**config.mk**
```make
export PLATFORM = ihp-sg13g2
export DESIGN_NAME = fetch_ctrl_flat
export DESIGN_NICKNAME = d
export VERILOG_FILES = /design/src/rtl/fetch_pkg.sv /design/src/rtl/fetch_ctrl_if.sv /design/src/rtl/fetch_redirect_buf.sv /design/src/rtl/fetch_ctrl.sv /design/src/flat_wrapper.sv
export SDC_FILE = /design/constraint.sdc
export NUM_CORES = 1
export LEC_CHECK = 0
export BUFFER_PORTS_ARGS = -buffer_cell sg13g2_buf_2
export CORE_MARGIN = 20
export CORE_UTILIZATION = 29
export DETAILED_ROUTE_END_ITERATION = 6
export PLACE_DENSITY = 0.56
export SLEW_MARGIN = 0
export SYNTH_ARGS = -nofsm -noshare
export SYNTH_HDL_FRONTEND = slang
export SYNTH_SLANG_ARGS = --single-unit
```
**constraint.sdc**
```tcl
create_clock -name CLK -period 0.85 [get_ports CLK]
set_input_delay 0.0425 -clock CLK [delete_from_list [all_inputs] [get_ports CLK]]
set_output_delay 0.0425 -clock CLK [all_outputs]
set_load 0.01 [all_outputs]
```
**src/rtl/fetch_pkg.sv**
```systemverilog
// Shared definitions for the fetch sequencing controller: state encoding,
// PC width, drain counter width and the default boot vector.
package fetch_pkg;
    localparam int PC_W  = 32;
    localparam int CNT_W = 3;

    localparam logic [1:0] BOOT      = 2'd0;
    localparam logic [1:0] RUN       = 2'd1;
    localparam logic [1:0] SYS_DRAIN = 2'd2;

    localparam logic [PC_W-1:0] RESET_PC_DEF = 32'hBFC00000;

    typedef enum logic [1:0] {
        ST_BOOT      = BOOT,
        ST_RUN       = RUN,
        ST_SYS_DRAIN = SYS_DRAIN
    } state_e;
endpackage

```
**src/rtl/fetch_ctrl_if.sv**
```systemverilog
// Control bundle between hazard/branch logic, the fetch controller and the fetch stage.
// Perf counter outputs exist only when FETCH_CTRL_PERF_EN is defined.
interface fetch_ctrl_if import fetch_pkg::*; ();
    logic              hazard_stall;
    logic              imem_ready;
    logic              branch_req;
    logic [PC_W-1:0]   branch_target;
    logic              syscall_det;
    logic              if_stall;
    logic              if_req_alt;
    logic [PC_W-1:0]   if_alt_pc;
    logic              if_flush;
    logic              sys_active;
    logic [CNT_W-1:0]  sys_count;
`ifdef FETCH_CTRL_PERF_EN
    logic [31:0]       perf_stall_cyc;
    logic [31:0]       perf_redirects;
    logic [15:0]       perf_dropped;

    modport master (
        input  hazard_stall, imem_ready, branch_req, branch_target, syscall_det,
        output if_stall, if_req_alt, if_alt_pc, if_flush, sys_active, sys_count,
        output perf_stall_cyc, perf_redirects, perf_dropped
    );
    modport slave (
        output hazard_stall, imem_ready, branch_req, branch_target, syscall_det,
        input  if_stall, if_req_alt, if_alt_pc, if_flush, sys_active, sys_count,
        input  perf_stall_cyc, perf_redirects, perf_dropped
    );
`else
    modport master (
        input  hazard_stall, imem_ready, branch_req, branch_target, syscall_det,
        output if_stall, if_req_alt, if_alt_pc, if_flush, sys_active, sys_count
    );
    modport slave (
        output hazard_stall, imem_ready, branch_req, branch_target, syscall_det,
        input  if_stall, if_req_alt, if_alt_pc, if_flush, sys_active, sys_count
    );
`endif
endinterface

```
**src/rtl/fetch_redirect_buf.sv**
```systemverilog
// One-entry redirect buffer: accepts a branch target when idle and presents it
// for exactly one cycle; branches arriving during presentation are dropped.
module fetch_redirect_buf import fetch_pkg::*; #(
    parameter logic [PC_W-1:0] RESET_PC = RESET_PC_DEF
) (
    input  logic            clk_i,
    input  logic            rst_i,
    input  logic            en_i,
    input  logic            branch_req_i,
    input  logic [PC_W-1:0] branch_target_i,
    output logic            pend_valid_o,
    output logic [PC_W-1:0] pend_pc_o,
    output logic            accept_o,
    output logic            drop_o
);
    logic            pend_valid_q, pend_valid_d;
    logic [PC_W-1:0] pend_pc_q, pend_pc_d;

    assign accept_o = branch_req_i & en_i & ~pend_valid_q;
    assign drop_o   = branch_req_i & ~accept_o;

    // Presentation never waits on the stall: the entry self-clears after one cycle.
    always_comb begin
        pend_valid_d = accept_o;
        pend_pc_d    = pend_pc_q;
        if (accept_o) begin
            pend_pc_d = branch_target_i;
        end
    end

    always_ff @(posedge clk_i) begin
        if (rst_i) begin
            pend_valid_q <= 1'b0;
            pend_pc_q    <= RESET_PC;
        end else begin
            pend_valid_q <= pend_valid_d;
            pend_pc_q    <= pend_pc_d;
        end
    end

    assign pend_valid_o = pend_valid_q;
    assign pend_pc_o    = pend_pc_q;
endmodule

```
**src/rtl/fetch_ctrl.sv**
```systemverilog
// Fetch-stage sequencing controller: boot vector load, branch redirects and syscall drain.
// Optional perf counters are built when FETCH_CTRL_PERF_EN is defined.
module fetch_ctrl import fetch_pkg::*; #(
    parameter int              SYS_DRAIN_CYC = 3,
    parameter logic [PC_W-1:0] RESET_PC      = RESET_PC_DEF
) (
    input  logic         CLK,
    input  logic         RESET,
    fetch_ctrl_if.master bus
);
    localparam logic [CNT_W-1:0] CNT_MAX = CNT_W'(SYS_DRAIN_CYC - 1);

    state_e           state_q, state_d;
    logic             boot_q, boot_d;
    logic [CNT_W-1:0] cnt_q, cnt_d;
    logic             act_q, act_d;

    logic             pend_valid;
    logic [PC_W-1:0]  pend_pc;
    logic             accept;
    logic             drop;
    logic             stall;

    function automatic logic [CNT_W-1:0] sat_inc(input logic [CNT_W-1:0] v);
        return (v >= CNT_MAX) ? CNT_MAX : v + CNT_W'(1);
    endfunction

    fetch_redirect_buf #(.RESET_PC(RESET_PC)) u_redir (
        .clk_i           (CLK),
        .rst_i           (RESET),
        .en_i            (state_q != ST_BOOT),
        .branch_req_i    (bus.branch_req),
        .branch_target_i (bus.branch_target),
        .pend_valid_o    (pend_valid),
        .pend_pc_o       (pend_pc),
        .accept_o        (accept),
        .drop_o          (drop)
    );

    // BOOT spends its first post-reset cycle arming boot_q, then presents the vector.
    always_comb begin
        state_d = state_q;
        boot_d  = 1'b0;
        cnt_d   = cnt_q;
        act_d   = act_q;
        case (state_q)
            ST_BOOT: begin
                if (boot_q) begin
                    state_d = ST_RUN;
                end else begin
                    boot_d = 1'b1;
                end
            end
            ST_RUN: begin
                if (bus.syscall_det && !bus.hazard_stall) begin
                    state_d = ST_SYS_DRAIN;
                    cnt_d   = '0;
                    act_d   = 1'b1;
                end
            end
            ST_SYS_DRAIN: begin
                if (bus.imem_ready) begin
                    if (cnt_q == CNT_MAX) begin
                        state_d = ST_RUN;
                        cnt_d   = '0;
                        act_d   = 1'b0;
                    end else begin
                        cnt_d = sat_inc(cnt_q);
                    end
                end
            end
            default: begin
                state_d = ST_BOOT;
            end
        endcase
    end

    always_ff @(posedge CLK) begin
        if (RESET) begin
            state_q <= ST_BOOT;
            boot_q  <= 1'b0;
            cnt_q   <= '0;
            act_q   <= 1'b0;
        end else begin
            state_q <= state_d;
            boot_q  <= boot_d;
            cnt_q   <= cnt_d;
            act_q   <= act_d;
        end
    end

    assign stall          = RESET | bus.hazard_stall | ~bus.imem_ready | (state_q != ST_RUN);
    assign bus.if_stall   = stall;
    assign bus.if_req_alt = boot_q | pend_valid;
    assign bus.if_alt_pc  = pend_pc;
    assign bus.if_flush   = pend_valid | ((state_q == ST_SYS_DRAIN) && (cnt_q == CNT_MAX));
    assign bus.sys_active = act_q;
    assign bus.sys_count  = cnt_q;

`ifdef FETCH_CTRL_PERF_EN
    logic [31:0] perf_stall_q;
    logic [31:0] perf_redir_q;
    logic [15:0] perf_drop_q;

    always_ff @(posedge CLK) begin
        if (RESET) begin
            perf_stall_q <= '0;
            perf_redir_q <= '0;
            perf_drop_q  <= '0;
        end else begin
            if (stall && (state_q == ST_RUN)) begin
                perf_stall_q <= perf_stall_q + 32'd1;
            end
            if (accept) begin
                perf_redir_q <= perf_redir_q + 32'd1;
            end
            if (drop) begin
                perf_drop_q <= perf_drop_q + 16'd1;
            end
        end
    end

    assign bus.perf_stall_cyc = perf_stall_q;
    assign bus.perf_redirects = perf_redir_q;
    assign bus.perf_dropped   = perf_drop_q;
`else
    logic unused_perf;
    assign unused_perf = accept ^ drop;
`endif
endmodule

```
**src/flat_wrapper.sv**
```systemverilog
// flat-port wrapper written by rule: the top's interface ports become plain ports
module fetch_ctrl_flat import fetch_pkg::*;
#(
    parameter int              SYS_DRAIN_CYC = 3,
    parameter logic [PC_W-1:0] RESET_PC      = RESET_PC_DEF
)
  (CLK, RESET, bus_hazard_stall, bus_imem_ready, bus_branch_req, bus_branch_target, bus_syscall_det, bus_if_stall, bus_if_req_alt, bus_if_alt_pc, bus_if_flush, bus_sys_active, bus_sys_count);
  fetch_ctrl_if bus_i ();
  input  logic CLK;
  input  logic RESET;
  input wire logic [$bits(bus_i.hazard_stall)-1:0] bus_hazard_stall;
  input wire logic [$bits(bus_i.imem_ready)-1:0] bus_imem_ready;
  input wire logic [$bits(bus_i.branch_req)-1:0] bus_branch_req;
  input wire logic [$bits(bus_i.branch_target)-1:0] bus_branch_target;
  input wire logic [$bits(bus_i.syscall_det)-1:0] bus_syscall_det;
  output wire logic [$bits(bus_i.if_stall)-1:0] bus_if_stall;
  output wire logic [$bits(bus_i.if_req_alt)-1:0] bus_if_req_alt;
  output wire logic [$bits(bus_i.if_alt_pc)-1:0] bus_if_alt_pc;
  output wire logic [$bits(bus_i.if_flush)-1:0] bus_if_flush;
  output wire logic [$bits(bus_i.sys_active)-1:0] bus_sys_active;
  output wire logic [$bits(bus_i.sys_count)-1:0] bus_sys_count;
  assign bus_i.hazard_stall = bus_hazard_stall;
  assign bus_i.imem_ready = bus_imem_ready;
  assign bus_i.branch_req = bus_branch_req;
  assign bus_i.branch_target = bus_branch_target;
  assign bus_i.syscall_det = bus_syscall_det;
  assign bus_if_stall = bus_i.if_stall;
  assign bus_if_req_alt = bus_i.if_req_alt;
  assign bus_if_alt_pc = bus_i.if_alt_pc;
  assign bus_if_flush = bus_i.if_flush;
  assign bus_sys_active = bus_i.sys_active;
  assign bus_sys_count = bus_i.sys_count;
  fetch_ctrl #(.SYS_DRAIN_CYC(SYS_DRAIN_CYC), .RESET_PC(RESET_PC)) u_core (.CLK(CLK), .RESET(RESET), .bus(bus_i));
endmodule
```
**ihp-sg13g2_excerpts/config.mk**
```make
# Excerpt of ihp-sg13g2/config.mk
# The design's config.mk overrides what is set with ?=.
export DONT_USE_CELLS += \
sg13g2_lgcp_1 \
sg13g2_sighold \
sg13g2_slgcp_1 \
sg13g2_dfrbp_2
export MIN_ROUTING_LAYER    ?= Metal2
export MAX_ROUTING_LAYER    ?= Metal5
```
**ihp-sg13g2_excerpts/tech.lef**
```lef
# Excerpt of ihp-sg13g2/lef/sg13g2_tech.lef
LAYER Metal2
  TYPE ROUTING ;
  DIRECTION VERTICAL ;
  PITCH 0.48 ;
  WIDTH 0.20 ;
END Metal2
LAYER Metal3
  TYPE ROUTING ;
  DIRECTION HORIZONTAL ;
  PITCH 0.42 ;
  WIDTH 0.20 ;
END Metal3
LAYER Metal4
  TYPE ROUTING ;
  DIRECTION VERTICAL ;
  PITCH 0.48 ;
  WIDTH 0.20 ;
END Metal4
LAYER Metal5
  TYPE ROUTING ;
  DIRECTION HORIZONTAL ;
  PITCH 0.42 ;
  WIDTH 0.20 ;
END Metal5
# Excerpt of ihp-sg13g2/lef/sg13g2_stdcell.lef
SITE CoreSite
  CLASS CORE ;
  SIZE 0.48 BY 3.78 ;
END CoreSite
```
**ihp-sg13g2_excerpts/setRC.tcl**
```tcl
# Excerpt of ihp-sg13g2/setRC.tcl
# kohm/um and pF/um, for estimates until the routed wires are extracted.
set_layer_rc -layer Metal2 -resistance 2.53519E-03 -capacitance 1.69121E-04
set_layer_rc -layer Metal3 -resistance 1.54329E-03 -capacitance 1.82832E-04
set_layer_rc -layer Metal4 -resistance 6.31424E-04 -capacitance 1.66454E-04
set_layer_rc -layer Metal5 -resistance 6.84051E-04 -capacitance 8.57431E-05
set_wire_rc -signal -resistance 2.07259E-03 -capacitance 1.73072E-04
set_wire_rc -clock -resistance 2.48603E-03 -capacitance 1.44812E-04
```
**ihp-sg13g2_excerpts/cells.lib**
```liberty
/* An excerpt, not the whole library; the values are those that the flow read. Cells: for some kinds
   of gate, the type with the most total area after synthesis of the first run. It also covers part
   of the worst setup path after synthesis of the first run. Some of that path's arcs have their
   delay table, in full. Other cells, attributes and tables are omitted. */
/* ihp-sg13g2/lib/sg13g2_stdcell_typ_1p20V_25C.lib */
library (sg13g2_stdcell_typ_1p20V_25C) {
  delay_model : table_lookup;
  capacitive_load_unit (1,pf);
  leakage_power_unit : "1pW";
  time_unit : "1ns";
  voltage_unit : "1V";
  input_threshold_pct_fall : 50;
  input_threshold_pct_rise : 50;
  nom_temperature : 25;
  nom_voltage : 1.2;
  output_threshold_pct_fall : 50;
  output_threshold_pct_rise : 50;
  slew_lower_threshold_pct_fall : 20;
  slew_lower_threshold_pct_rise : 20;
  slew_upper_threshold_pct_fall : 80;
  slew_upper_threshold_pct_rise : 80;
  operating_conditions (sg13g2_stdcell_typ_1p20V_25C) {
    process : 1;
    temperature : 25;
    voltage : 1.2;
  }
  lu_table_template (TIMING_DELAY_7x7ds1) {
    variable_1 : input_net_transition;
    variable_2 : total_output_net_capacitance;
  }
  cell (sg13g2_a21oi_1) {
    area : 9.072;
    cell_leakage_power : 114.477;
    pin (Y) {
      direction : "output";
      function : "!((A1*A2)+B1)";
    }
    pin (A1) {
      direction : "input";
      capacitance : 0.00301392;
    }
    pin (A2) {
      direction : "input";
      capacitance : 0.00304949;
    }
    pin (B1) {
      direction : "input";
      capacitance : 0.00287829;
    }
  }
  cell (sg13g2_buf_8) {
    area : 23.5872;
    cell_leakage_power : 692.69;
    pin (X) {
      direction : "output";
      function : "A";
      timing () {
        related_pin : "A";
        timing_sense : positive_unate;
        timing_type : combinational;
        cell_rise (TIMING_DELAY_7x7ds1) {
          index_1 ("0.0186, 0.0966, 0.174, 0.3294, 0.6408, 1.263, 2.5074");
          index_2 ("0.001, 0.1872, 0.312, 0.5184, 0.864, 1.44, 2.4");
          values ( \
            "0.0558704, 0.128711, 0.172578, 0.244419, 0.365035, 0.565099, 0.898737", \
            "0.0936785, 0.167695, 0.211413, 0.283443, 0.403843, 0.604508, 0.938082", \
            "0.118276, 0.194256, 0.23788, 0.309986, 0.430223, 0.630608, 0.964049", \
            "0.153844, 0.234287, 0.277558, 0.348997, 0.468887, 0.668695, 1.00243", \
            "0.202884, 0.292883, 0.335451, 0.406911, 0.526009, 0.725633, 1.05896", \
            "0.269509, 0.377137, 0.419155, 0.489546, 0.608051, 0.806617, 1.13888", \
            "0.359444, 0.487487, 0.536873, 0.606497, 0.725066, 0.923544, 1.25452" \
          );
        }
      }
    }
    pin (A) {
      direction : "input";
      capacitance : 0.00856578;
    }
  }
  cell (sg13g2_dfrbpq_1) {
    area : 48.9888;
    cell_leakage_power : 510.516;
    pin (Q) {
      direction : "output";
      function : "IQ";
    }
    pin (CLK) {
      direction : "input";
      capacitance : 0.00276968;
    }
    pin (D) {
      direction : "input";
      capacitance : 0.00141962;
    }
    pin (RESET_B) {
      direction : "input";
      capacitance : 0.00508666;
    }
    ff (IQ,IQN) {
      clear : "RESET_B'";
      clocked_on : "CLK";
      next_state : "D";
    }
  }
  cell (sg13g2_nand3_1) {
    area : 9.072;
    cell_leakage_power : 87.1848;
    pin (Y) {
      direction : "output";
      function : "!(A*B*C)";
    }
    pin (A) {
      direction : "input";
      capacitance : 0.00287977;
    }
    pin (B) {
      direction : "input";
      capacitance : 0.00300949;
    }
    pin (C) {
      direction : "input";
      capacitance : 0.00297917;
    }
  }
  cell (sg13g2_o21ai_1) {
    area : 9.072;
    cell_leakage_power : 126.64;
    pin (Y) {
      direction : "output";
      function : "!((A1+A2)*B1)";
    }
    pin (A1) {
      direction : "input";
      capacitance : 0.00337155;
    }
    pin (A2) {
      direction : "input";
      capacitance : 0.0033406;
    }
    pin (B1) {
      direction : "input";
      capacitance : 0.00320963;
    }
  }
  cell (sg13g2_or2_1) {
    area : 9.072;
    pin (X) {
      direction : "output";
      function : "(A+B)";
      timing () {
        related_pin : "B";
        timing_sense : positive_unate;
        timing_type : combinational;
        cell_rise (TIMING_DELAY_7x7ds1) {
          index_1 ("0.0186, 0.0966, 0.174, 0.3294, 0.6408, 1.263, 2.5074");
          index_2 ("0.001, 0.0234, 0.039, 0.0648, 0.108, 0.18, 0.3");
          values ( \
            "0.0521907, 0.117816, 0.161141, 0.232647, 0.352077, 0.551049, 0.882594", \
            "0.0863646, 0.152687, 0.196159, 0.267878, 0.387377, 0.586647, 0.917926", \
            "0.107793, 0.174958, 0.218268, 0.289655, 0.40913, 0.608383, 0.940146", \
            "0.137422, 0.208057, 0.251153, 0.322367, 0.44155, 0.640166, 0.97187", \
            "0.17784, 0.256269, 0.299015, 0.369789, 0.488455, 0.687615, 1.01918", \
            "0.228646, 0.320902, 0.363674, 0.434384, 0.553135, 0.751489, 1.08225", \
            "0.29044, 0.405485, 0.452266, 0.524548, 0.644337, 0.84397, 1.17449" \
          );
        }
      }
    }
    pin (A) {
      direction : "input";
      capacitance : 0.00246875;
    }
    pin (B) {
      direction : "input";
      capacitance : 0.00229712;
    }
  }
}
```
Word-level counts from Yosys, hierarchy flattened

Cells that the tools add are included.
Widths: inputs -> output; s select.

Flip-flop bits (word level): 40
Input port bits: 38
Output and inout bits: 39
Word-level logic and storage cells: 51

Add/subtract/negate cells: 1
$lt $le $gt $ge: 1
Eq/ne operators: 8
Muxes and demuxes: 15
Bitwise gates (word level): 10
Reductions and logical operators: 10

Operators by type and width:

| kind                | count |
|---|---|
| $mux 3              | 4 |
| $mux 2              | 4 |
| $reduce_and 4->1    | 2 |
| $ne 2x1->1 const B  | 3 |
| $pmux 2 s3          | 1 |
| $pmux 3 s2          | 1 |
| $or 1x1->1          | 5 |
| $mux 1              | 4 |
| $ne 2x2->1 const B  | 2 |
| $reduce_bool 2->1   | 2 |
| $add 3x1->3 const B | 1 |
| $eq 3x2->1 const B  | 1 |
| $ge 3x2->1 const B  | 1 |
| $not 1->1           | 3 |
| $reduce_and 3->1    | 1 |
| $and 1x1->1         | 2 |
| $eq 2x1->1 const B  | 1 |
| $eq 2x2->1 const B  | 1 |
| $logic_and 1x1->1   | 2 |
| $logic_not 2->1     | 1 |
| $pmux 1 s2          | 1 |
| $reduce_or 2->1     | 1 |
| $logic_not 1->1     | 1 |

Depth between registers and ports, before layout

Gate-level depths: netlist of the first run.

Word-level depth: 5
Mapped depth: 5
Gate-level depth less buffers: 3

Hierarchy

A second synthesis of the first run with hierarchy kept.

Cell total of the unflattened synthesis: 185
Area, all modules: 3672.3 um^2

By module, submodules not included:

| module             | instances | cells an instance | area an instance (um^2) | seq. area each (um^2) |
|---|---|---|---|---|
| fetch_redirect_buf | 1         | 146               | 3050.0                  | 1616.6 |
| fetch_ctrl         | 1         | 39                | 622.3                   | 293.9 |

Worst setup path after synthesis of the first run

Ideal clock, no wire load.

Path type: register to register
From: register u_core.state_q[0]
To: register u_core.u_redir.pend_pc_q[12], in the netlist u_core.u_redir.pend_pc_o[12]
Library setup time: 0.126 ns
Arrival: 0.632 ns
Required time: 0.724 ns
Setup slack: 0.092 ns
Cell stages (with the launch flop): 6
Buffers on the path: 2
Clock period less this slack: 0.758 ns
Cells stage by stage: dfrbpq_1 > or2_1 > buf_4 > buf_8 > nand3_1 > a21oi_1

Cells in the longest elaborated chain, start to end: 3

Ends and longest elaborated chain:

| element                  | RTL line                 | source |
|---|---|---|
| start: declaration       | fetch_ctrl.sv:13         | `state_e state_q, state_d;` |
| start signal: assignment | fetch_ctrl.sv:85         | `state_q <= state_d;` |
| $reduce_bool 2->1        | fetch_ctrl.sv:31         | `.en_i (state_q != ST_BOOT),` |
| $and 1x1->1 (2 in a row) | fetch_redirect_buf.sv:19 | `assign accept_o = branch_req_i & en_i & ~pend_valid_q;` |
| end signal: assignment   | fetch_redirect_buf.sv:37 | `pend_pc_q <= pend_pc_d;` |
| end: declaration         | fetch_redirect_buf.sv:17 | `logic [PC_W-1:0] pend_pc_q, pend_pc_d;` |

Every way passes these cells.
A chain may end at the register's enable or synchronous reset.

Worst setup path in the final report of the first run

From: register u_core.state_q[1]
To: output bus_if_flush

Cells in the longest elaborated chain, start to end: 3

Ends and longest elaborated chain:

| element           | RTL line           | source |
|---|---|---|
| $eq 2x2->1        | fetch_ctrl.sv:96   | `assign bus.if_flush = pend_valid \| ((state_q == ST_SYS_DRAIN) && (cnt_q == CNT_MAX));` |
| $logic_and 1x1->1 | fetch_ctrl.sv:96   |  |
| $or 1x1->1        | fetch_ctrl.sv:96   |  |
| end: declaration  | flat_wrapper.sv:19 | `output wire logic [$bits(bus_i.if_flush)-1:0] bus_if_flush;` |

Every way passes these cells.

Cells and area after synthesis of the first run, for the excerpt's cell types

Instances and area:

| cell type        | count | total area (um^2) |
|---|---|---|
| dfrbpq_1         | 39    | 1910.6 |
| o21ai_1          | 34    | 308.4 |
| nand3_1          | 32    | 290.3 |
| a21oi_1          | 26    | 235.9 |
| buf_8            | 8     | 188.7 |
| or2_1            | 2     | 18.1 |
| other types (21) | 49    | 529.8 |
| total            | 190   | 3481.8 |

Worst setup path after synthesis of the first run, arc by arc

Ideal clock, no wire load.

Path type: register to register
Clock arrival at the launching flip-flop: 0.0000 ns

Arc by arc:

| cell type | timing arc | edges        | input slew (ns) | load capacitance (pF) | cell delay (ns) | arrival at the output (ns) |
|---|---|---|---|---|---|---|
| dfrbpq_1  | CLK to Q   | rise to rise | 0.0000          | 0.0246                | 0.2156          | 0.2156 |
| or2_1     | B to X     | rise to rise | 0.1077          | 0.0039                | 0.0979          | 0.3136 |
| buf_4     | A to X     | rise to rise | 0.0295          | 0.0323                | 0.1023          | 0.4159 |
| buf_8     | A to X     | rise to rise | 0.0492          | 0.0310                | 0.0825          | 0.4984 |
| nand3_1   | C to Y     | rise to fall | 0.0302          | 0.0030                | 0.0734          | 0.5718 |
| a21oi_1   | A1 to Y    | fall to rise | 0.0518          | 0.0014                | 0.0603          | 0.6321 |

Arrival: 0.6321 ns
Required time: 0.7236 ns
Setup slack: 0.0915 ns

==> run summary, run 1 <==
• Data arrival, critical path: 0.86 ns
• max-slew violation count: 0
• largest cells by area after synthesis: dfrbpq_1 55%, o21ai_1 8.9%, nand3_1 8.3%
• effective utilization at floorplan: 30.19%
• Placeable Area: 11530 um^2
• Bufs on Longest Clock Path: 2
• Non-Filler Instances: 366
• Post-Place Cell Area: 4536 um^2
• netlist area before placement: 3482 um^2
• Worst Path Max Fanout: 3
• number of I/O pins: 77
• RD Place Congestion: 0.4937
• die outline width: 149.6 um
• Final Setup Violations: 9
• Setup CP Type: reg -> out
• hold-critical path depth: 3
• CP max stage delay: 0.19 ns
• Congestion Overflow GR: 0
• DRC violation count after routing: 0
• critical path depth: 5
• Site Rows: 28
• switching pwr: 0.0008084 W
• vias in the first global route: 1949
• Iter 0 DRT Violations: 73
• total CTS buffers: 9
• Worst Setup End Kind: output pin
• area share of the largest cell type after synthesis: 54.87%
• tap cells: 0
• global routing usage summed across all routing layers: 5.142%
• maximum level of the CTS H-tree: 3
• area added between synthesis and finish: 52.32%
• share of post-route cells with drive strength above 1: 33.88%
• setup clock skew after layout: 0.004281 ns
• I/O Buffers: 75
• detailed-routing iteration count for the pre-antenna-repair pass: 4
• filler cell count in the final layout: 709
• final instance area: 5303 um^2
• Multi-input gate area: 1239 um^2
• number of instances in the placed design: 321
• Worst path slowest cell: dfrbpq_2
• depth of the most critical reg-to-reg path: 6
• most frequent CP cell: buf_2
• Inserted Diodes: 0
• wire length of the first global-routing pass: 12.54 mm
• Post-layout nets: 405
• post-detailed-route via-to-cell ratio: 5.148
• synthesized area per cell: 18.33 um^2
• HP Class: in -> reg
• max-cap violation count: 0
• final hold violation count: 0
• final clock period utilization by the worst path: 106.3%
• top achievable clock speed: 1.107 GHz
• latest clock arrival within the worst-skew pair: 0.23 ns
• cells along the critical path: buf_2, nor2b_2, buf_2, a21o_1, buf_2
• unrepaired setup endpoints after global routing: true
• floorplan die height: 149.6 um
• Critical Path Start Type: flop
• transition time at the pin with the least slew margin: 0.1718 ns
• library cells used by synthesis: 27
• average routed wire per standard cell: 23.17 um
• half-perimeter wire length after detailed placement: 6.378 mm
• worst slew margin relative to its limit: 93.15%
• data required time at the worst endpoint: 0.81 ns
• portion of total power attributed to the clock network: 19.1%
• synthesized instance count: 190
• CTS sink count: 39
• CTS tree: done
• combinational share of power: 19.2%
• fraction of power spent switching nets: 19.05%
• critical path's top delay family: buffers and inverters
• antenna-violating nets left: 0
• final critical-path required period: 0.9032 ns
• proportion of synthesized chip area in sequential cells: 54.87%
• largest net degree at the start of global routing: 9
• leading area contributor after synthesis: dfrbpq_1
• internal power: 0.003435 W
• number of max-fanout violations in the final report: 0
• Total Routed Length: 8.479 mm
• initial antenna violation count: 0
• maximum vdd drop: 6.015 mV
• final worst slack: -0.05323 ns
• fraction of power consumed by sequential logic: 61.7%
• clock-pin slew of the registers on the worst-case setup and hold paths: 0.04 ns
• via count: 1884
• Clk Tree Root Cell: buf_4
• area enclosed by the die boundary: 22370 um^2
• Seq cells post-synth: 39
• static leakage: 422.0 nW
• buffering stage count on the worst path with inverters included: 3
• violations in the final reports: setup timing
• count of warnings emitted by yosys: 1
• outcome: complete, but fails checks
• area occupied by registers: 1914 um^2
• Pwr Density: 800.2 nW/um^2
[tightest hold or removal path: stages]
cell and delay (ns):
buf_2 0.06, nand3_1 0.04, nand3b_1 0.07
[power by group through the flow]
stage / registers [W] / logic (W) / clock network, W
3_3_place_gp: 0.00265 / 0.000635 / 0
6_report: 0.00262 / 0.000815 / 0.000808
3_5_place_dp: 0.00265 / 0.000635 / 0
2_1_floorplan: 0.00266 / 0.000348 / 0
5_1_grt: 0.00263 / 0.000883 / 0.000917
4_1_cts: 0.00262 / 0.000740 / 0.000844
[path summary, 6_finish.rpt]
check | start | endpoint | slack, ns
setup / recovery | u_core.state_q[1]$_SDFFE_PP0P_ | bus_if_flush | -0.05
hold / removal | bus_branch_target[23] | u_core.u_redir.pend_pc_o[23]$_SDFFE_PP1P_ | 0.01
setup reg to reg | u_core.state_q[1]$_SDFFE_PP0P_ | u_core.u_redir.pend_pc_o[12]$_SDFFE_PP0P_ | -0.01
hold reg to reg | u_core.u_redir.pend_pc_o[4]$_SDFFE_PP0P_ | u_core.u_redir.pend_pc_o[4]$_SDFFE_PP0P_ | 0.31
[cells in the mapped netlist]
master / count
dlygate4sd1_1: 1
o21ai_1: 34
nor3_1: 2
nand2b_1: 2
dfrbpq_1: 39
buf_4: 6
buf_1: 2
nor2_2: 1
or2_1: 2
buf_2: 1
nor2b_2: 1
nand3b_1: 10
nand3_1: 32
a21oi_1: 26
dlygate4sd2_1: 1
a21o_1: 4
tielo: 1
nand2_1: 1
a22oi_1: 1
inv_1: 2
buf_8: 8
nor4_1: 1
nand4_1: 1
nor2_1: 2
nor2b_1: 7
and2_1: 1
tiehi: 1
[registers in the layout, summed over array words and instances (netlist names)]
signal and cells:
u_core.u_redir.pend_pc_o 32, u_core.bus.sys_count 2, u_core.state_q 2, u_core.boot_q 1, u_core.bus.sys_active 1, u_core.u_redir.pend_valid_o 1
[metrics by stage]
stage | power (W) | hold slack, ns | setup TNS, ns | setup WS [ns] | util [%]
floorplan | 0.003011 | 0.1357 | 0 | 0.09152 | -
global placement | 0.003280 | 0.2195 | 0 | 0.01071 | 39.33
detailed placement | 0.003283 | 0.2176 | 0 | 0.001817 | 39.33
CTS | 0.004203 | 0.004840 | -0.6706 | -0.05641 | 44.65
global route | 0.004425 | 0.007896 | -1.647 | -0.1160 | 45.99
finish | 0.004244 | 0.01495 | -0.1243 | -0.05323 | 45.99
[layout make-up]
class / instances / share of cell area (%)
tie: 40 / 5.474
sequential: 39 / 36.09
timing repair buffer: 147 / 32.30
inverter: 2 / 0.2053
clock inverter: 1 / 0.1026
multi-input combinational: 128 / 23.37
clock buffer: 9 / 2.463
[cell families after synthesis]
family | Yosys count | synth area share [%]
AOI/OAI and AO/OA | 65 | 17.40
buffers and inverters | 21 | 9.745
DFF | 39 | 54.87
other | 2 | 0.4169
and+or+nand+nor | 63 | 17.56
[routing by layer]
| layer | vias to the layer above | global-route usage, % | routed length, um |
|---|---|---|---|
| Metal5 | - | 0 | 0 |
| Metal4 | 0 | 0 | 112 |
| Metal3 | 20 | 8.102 | 3734 |
| Metal2 | 845 | 13.05 | 4632 |
| Metal1 | 1019 | - | - |
[what timing repair did]
action	4_1_cts	5_1_grt
hold buffers	24	0
setup endpoints to repair	7	38
gates resized for setup	11	11
pin swaps	2	24
hold endpoints to repair	25	0
setup buffers	6	6
[cell usage in the layout (no fill, tap or decap), drive strengths merged, types with 2 or more instances in the layout]
cell type	Yosys	routed
a21o	4	4
a21oi	26	26
buf	17	132
dfrbpq	39	39
dlygate4sd3	0	24
inv	2	3
nand2b	2	2
nand3	32	32
nand3b	10	10
nor2	3	3
nor2b	8	8
nor3	2	2
o21ai	34	34
or2	2	2
tiehi	1	39
Note: power is estimated with default switching activity, not from simulation.
==> inputs of run 2 (changes only) <==
--- a/config.mk
+++ b/config.mk
@@ -14,3 +14,4 @@
 export SYNTH_ARGS = -nofsm -noshare
 export SYNTH_HDL_FRONTEND = slang
 export SYNTH_SLANG_ARGS = --single-unit
+export TNS_END_PERCENT = 10
==> run summary, run 2 (synthesis results as in run 1) <==
• area enclosed by the die boundary: 22370 um^2
• HP Class: in -> reg
• outcome: complete, but fails checks
• effective utilization at floorplan: 30.19%
• max-cap violation count: 0
• fraction of power consumed by sequential logic: 62.0%
• data required time at the worst endpoint: 0.81 ns
• Data arrival, critical path: 0.86 ns
• via count: 1876
• switching pwr: 0.0008140 W
• floorplan die height: 149.6 um
• Site Rows: 28
• maximum vdd drop: 6.597 mV
• Post-Route Utilization: 45.58%
• Setup CP Type: reg -> out
• final critical-path required period: 0.9023 ns
• Congestion Overflow GR: 0
• tap cells: 0
• Bufs on Longest Clock Path: 2
• portion of total power attributed to the clock network: 19.4%
• final worst slack: -0.05233 ns
• Placeable Area: 11530 um^2
• static leakage: 423.0 nW
• Inserted Diodes: 0
• CTS tree: done
• commonest non-fill, non-tap cells in the layout: 89 x buf_2, 39 x tiehi, 37 x dfrbpq_1
• detailed-routing iteration count for the pre-antenna-repair pass: 4
• global routing usage summed across all routing layers: 5.137%
• Final Setup Violations: 9
• Post-layout nets: 406
• unrepaired setup endpoints after global routing: true
• final clock period utilization by the worst path: 106.2%
• total CTS buffers: 9
• CTS sink count: 39
• latest clock arrival within the worst-skew pair: 0.23 ns
• half-perimeter wire length after detailed placement: 6.378 mm
• clock-pin slew of the registers on the worst-case setup and hold paths: 0.04 ns
• final total negative setup slack: -0.1365 ns
• wire length of the first global-routing pass: 12.54 mm
• Pwr Density: 803.3 nW/um^2
• flip-flop count of the largest register after layout: 32
• Worst Path Max Fanout: 3
• final hold violation count: 0
• largest net degree at the start of global routing: 9
• number of max-fanout violations in the final report: 0
• initial antenna violation count: 0
• share of post-route cells with drive strength above 1: 32.70%
• maximum level of the CTS H-tree: 3
• transition time at the pin with the least slew margin: 0.2011 ns
• fraction of power spent switching nets: 19.28%
• die outline width: 149.6 um
• internal power: 0.003408 W
• RD Place Congestion: 0.4937
• post-detailed-route via-to-cell ratio: 5.112
• Iter 0 DRT Violations: 67
• Clk Tree Root Cell: buf_4
• Worst Hold Margin: 0.01320 ns
• worst slew margin relative to its limit: 91.98%
• I/O Buffers: 75
• average routed wire per standard cell: 23.16 um
• vias in the first global route: 1940
• antenna-violating nets left: 0
• commonest non-fill, non-tap cell in the layout: buf_2
• setup clock skew after layout: 0.004941 ns
• Worst Setup End Kind: output pin
• number of I/O pins: 77
• violations in the final reports: setup timing
• area added between synthesis and finish: 50.96%
• DRC violation count after routing: 0
• top achievable clock speed: 1.108 GHz
• combinational share of power: 18.6%
• max-slew violation count: 0
• Total Routed Length: 8.499 mm
• Critical Path Start Type: flop
[run 2: changes by cell type in the layout (fill, tap and decap cells not counted), sizes merged]
cell,delta
buf,+1
[run 2: path summary, 6_finish.rpt]
kind                                                          startpoint                                        end  slack, ns  cells after the start
worst min-delay path                               bus_branch_target[24]  u_core.u_redir.pend_pc_o[24]$_SDFFE_PP1P_       0.01                      3
worst min register to register  u_core.u_redir.pend_pc_o[4]$_SDFFE_PP0P_   u_core.u_redir.pend_pc_o[4]$_SDFFE_PP0P_       0.31                      2
worst max register to register            u_core.state_q[1]$_SDFFE_PP0P_  u_core.u_redir.pend_pc_o[19]$_SDFFE_PP0P_      -0.02                      6
worst max-delay path                      u_core.state_q[1]$_SDFFE_PP0P_                               bus_if_flush      -0.05                      5
[run 2: what timing repair did]
| item | CTS | global route |
|---|---|---|
| endpoints found under the hold margin | 25 | 0 |
| gates resized for setup | 7 | 12 |
| gates cloned | 0 | 0 |
| setup endpoints to repair | 7 | 38 |
| pin swaps | 2 | 17 |
| hold buffers | 24 | 0 |
| setup buffers | 4 | 8 |
[run 2: critical path, stage by stage, from the launching register on]
cell and delay (ns):
dfrbpq_2 0.19, buf_2 0.08, nor2b_2 0.11, buf_2 0.08, a21o_1 0.09, buf_2 0.08
[run 2: metal layers]
| metal | vias to the layer above | GRT usage (%) | wire [um] |
|---|---|---|---|
| Metal4 | 0 | 0 | 143 |
| Metal3 | 21 | 8.070 | 3720 |
| Metal1 | 1020 | - | - |
| Metal5 | - | 0 | 0 |
| Metal2 | 835 | 13.07 | 4635 |
[run 2: through the flow]
stage	cell area, um^2	setup WS [ns]	instances	power, W
after floorplan	3758	0.09152	228	0.003011
final	5256	-0.05233	367	0.004223
after CTS	5111	-0.05641	359	0.004178
after global placement	4536	0.01071	321	0.003280
after detailed placement	4536	0.001817	321	0.003283
after global routing	5256	-0.1122	367	0.004395
[run 2: final cells by class]
cell class | count | area, um^2
repair buffers | 148 | 1671
fillers | 713 | 6276
tie cells | 40 | 290.3
inverters | 2 | 10.89
clock buffers | 9 | 130.6
multi-input cells | 128 | 1234
flip-flops and latches | 39 | 1914
clock inverters | 1 | 5.443
[run 2: power by group through the flow]
stage               Sequential (W)  Clock, W  Combinational, W
finish                     0.00262  0.000818          0.000785
global route               0.00263  0.000917          0.000853
CTS                        0.00262  0.000844          0.000716
detailed placement         0.00265         0          0.000635
global placement           0.00265         0          0.000635
floorplan                  0.00266         0          0.000348
==> inputs of run 3 (changes only) <==
--- a/config.mk
+++ b/config.mk
@@ -6,10 +6,12 @@
 export NUM_CORES = 1
 export LEC_CHECK = 0
 export BUFFER_PORTS_ARGS = -buffer_cell sg13g2_buf_2
+export CELL_PAD_IN_SITES_DETAIL_PLACEMENT = 0
+export CELL_PAD_IN_SITES_GLOBAL_PLACEMENT = 1
 export CORE_MARGIN = 20
 export CORE_UTILIZATION = 29
 export DETAILED_ROUTE_END_ITERATION = 6
-export PLACE_DENSITY = 0.56
+export PLACE_DENSITY = 0.68
 export SLEW_MARGIN = 0
 export SYNTH_ARGS = -nofsm -noshare
 export SYNTH_HDL_FRONTEND = slang
==> run summary, run 3 (synthesis results as in run 1) <==
• outcome: finished, final reports clean
• tap cells: 0
• internal power: 0.003402 W
• area added between synthesis and finish: 50.55%
• vias in the first global route: 1942
• floorplan die height: 149.6 um
• Final Setup Violations: 0
• commonest non-fill, non-tap cells in the layout: 79 x buf_2, 39 x tiehi, 35 x dfrbpq_1
• top achievable clock speed: 1.197 GHz
• fraction of power consumed by sequential logic: 62.2%
• commonest non-fill, non-tap cell in the layout: buf_2
• Critical Path Start Type: flop
• Site Rows: 28
• Data arrival, critical path: 0.79 ns
• final clock period utilization by the worst path: 98.29%
• HP Class: in -> reg
• flip-flop count of the largest register after layout: 32
• Setup CP Type: reg -> out
• final critical-path required period: 0.8355 ns
• final total negative setup slack: 0 ns
• clock-pin slew of the registers on the worst-case setup and hold paths: 0.04 ns
• Pwr Density: 803.3 nW/um^2
• CTS tree: done
• cells along the critical path: buf_8, nor2b_2, a21o_1, buf_2
• setup clock skew after layout: 0.005293 ns
• Clk Tree Root Cell: buf_4
• effective utilization at floorplan: 30.19%
• DRC violation count after routing: 0
• data required time at the worst endpoint: 0.81 ns
• antenna-violating nets left: 0
• initial antenna violation count: 0
• fraction of power spent switching nets: 19.20%
• total CTS buffers: 9
• max-cap violation count: 0
• worst slew margin relative to its limit: 93.11%
• detailed-routing iteration count for the pre-antenna-repair pass: 4
• area enclosed by the die boundary: 22370 um^2
• RD Place Congestion: 0.5177
• I/O Buffers: 75
• final instance area: 5242 um^2
• via count: 1789
• unrepaired setup endpoints after global routing: true
• share of post-route cells with drive strength above 1: 32.21%
• filler cell count in the final layout: 730
• Congestion Overflow GR: 0
• CTS sink count: 39
• Post-Place Cell Area: 4536 um^2
• Worst path slowest cell: dfrbpq_2
• combinational share of power: 18.3%
• largest net degree at the start of global routing: 9
• static leakage: 423.5 nW
• Placeable Area: 11530 um^2
• average routed wire per standard cell: 23.58 um
• number of max-fanout violations in the final report: 0
• buffering stage count on the worst path with inverters included: 2
• critical path's top delay family: flip-flops
• Bufs on Longest Clock Path: 2
• Total Routed Length: 8.417 mm
• maximum level of the CTS H-tree: 3
• latest clock arrival within the worst-skew pair: 0.23 ns
• half-perimeter wire length after detailed placement: 6.518 mm
• Post-layout nets: 396
• max-slew violation count: 0
• Worst Path Max Fanout: 4
• wire length of the first global-routing pass: 12.68 mm
• Inserted Diodes: 0
• maximum vdd drop: 8.629 mV
• number of I/O pins: 77
• die outline width: 149.6 um
• global routing usage summed across all routing layers: 5.278%
• portion of total power attributed to the clock network: 19.4%
• post-detailed-route via-to-cell ratio: 5.011
• Iter 0 DRT Violations: 53
• transition time at the pin with the least slew margin: 0.1728 ns
• switching pwr: 0.0008085 W
• CP max stage delay: 0.20 ns
• Worst Setup End Kind: output pin
• final hold violation count: 0
## run 3: cell count changes in the layout (fill, tap and decap cells not counted), moves of 2 or more
cell,before,now
buf_1,20,17
buf_2,89,79
buf_8,12,14
dfrbpq_1,37,35
dfrbpq_2,2,4
## run 3: worst paths after layout
path                                       startpoint                                        end  slack, ns  cells past startpoint
max reg2reg            u_core.state_q[0]$_SDFFE_PP0P_       u_core.bus.sys_count[1]$_SDFFE_PP0P_       0.03                      5
max                    u_core.state_q[1]$_SDFFE_PP0P_                               bus_if_flush       0.01                      4
min                             bus_branch_target[26]  u_core.u_redir.pend_pc_o[26]$_SDFFE_PP1P_       0.01                      3
min reg2reg  u_core.u_redir.pend_pc_o[7]$_SDFFE_PP0P_   u_core.u_redir.pend_pc_o[7]$_SDFFE_PP0P_       0.31                      2
## run 3: what timing repair did
item | 4_1_cts | 5_1_grt
hold endpoints to repair | 24 | 0
pin swaps | 1 | 13
hold buffers | 24 | 0
setup buffers | 1 | 3
resized for setup | 12 | 8
endpoints found under the setup margin | 16 | 37
## run 3: layer usage
layer	routed length, um	GRT usage, %	vias up
Metal3	3840	8.645	13
Metal1	-	-	1000
Metal5	0	0	-
Metal4	36	0	0
Metal2	4540	12.97	776
## run 3: worst min-delay path, delay by kind of cell
kind | cells | cell delay [ns]
AND/OR/NAND/NOR | 2 | 0.10
buffers and inverters | 1 | 0.06
## run 3: cell type report
class / count / area, um^2 / area share (%)
multi-input combinational: 128 / 1236 / 23.57
timing repair buffer: 138 / 1651 / 31.50
clock inverter: 1 / 5.443 / 0.1038
tie: 40 / 290.3 / 5.538
clock buffer: 9 / 130.6 / 2.492
sequential: 39 / 1918 / 36.59
inverter: 2 / 10.89 / 0.2077
## run 3: power groups by stage
stage | clock [W] | sequential (W) | combinational, W
after global routing | 0.000947 | 0.00263 | 0.000841
after global placement | 0 | 0.00265 | 0.000626
after detailed placement | 0 | 0.00265 | 0.000631
after floorplan | 0 | 0.00266 | 0.000348
after CTS | 0.000867 | 0.00262 | 0.000729
final | 0.000818 | 0.00262 | 0.000772
## run 3: per-stage QoR
stage	utilization [%]	total power [W]	cells	hold slack, ns	setup WS, ns
2_1_floorplan	-	0.003011	228	0.1357	0.09152
3_3_place_gp	39.33	0.003272	319	0.2192	0.006894
3_5_place_dp	39.33	0.003277	319	0.2206	-0.01375
4_1_cts	44.52	0.004214	354	0.001642	-0.02464
5_1_grt	45.45	0.004413	357	0.007164	-0.05269
6_report	45.45	0.004211	357	0.01297	0.01452
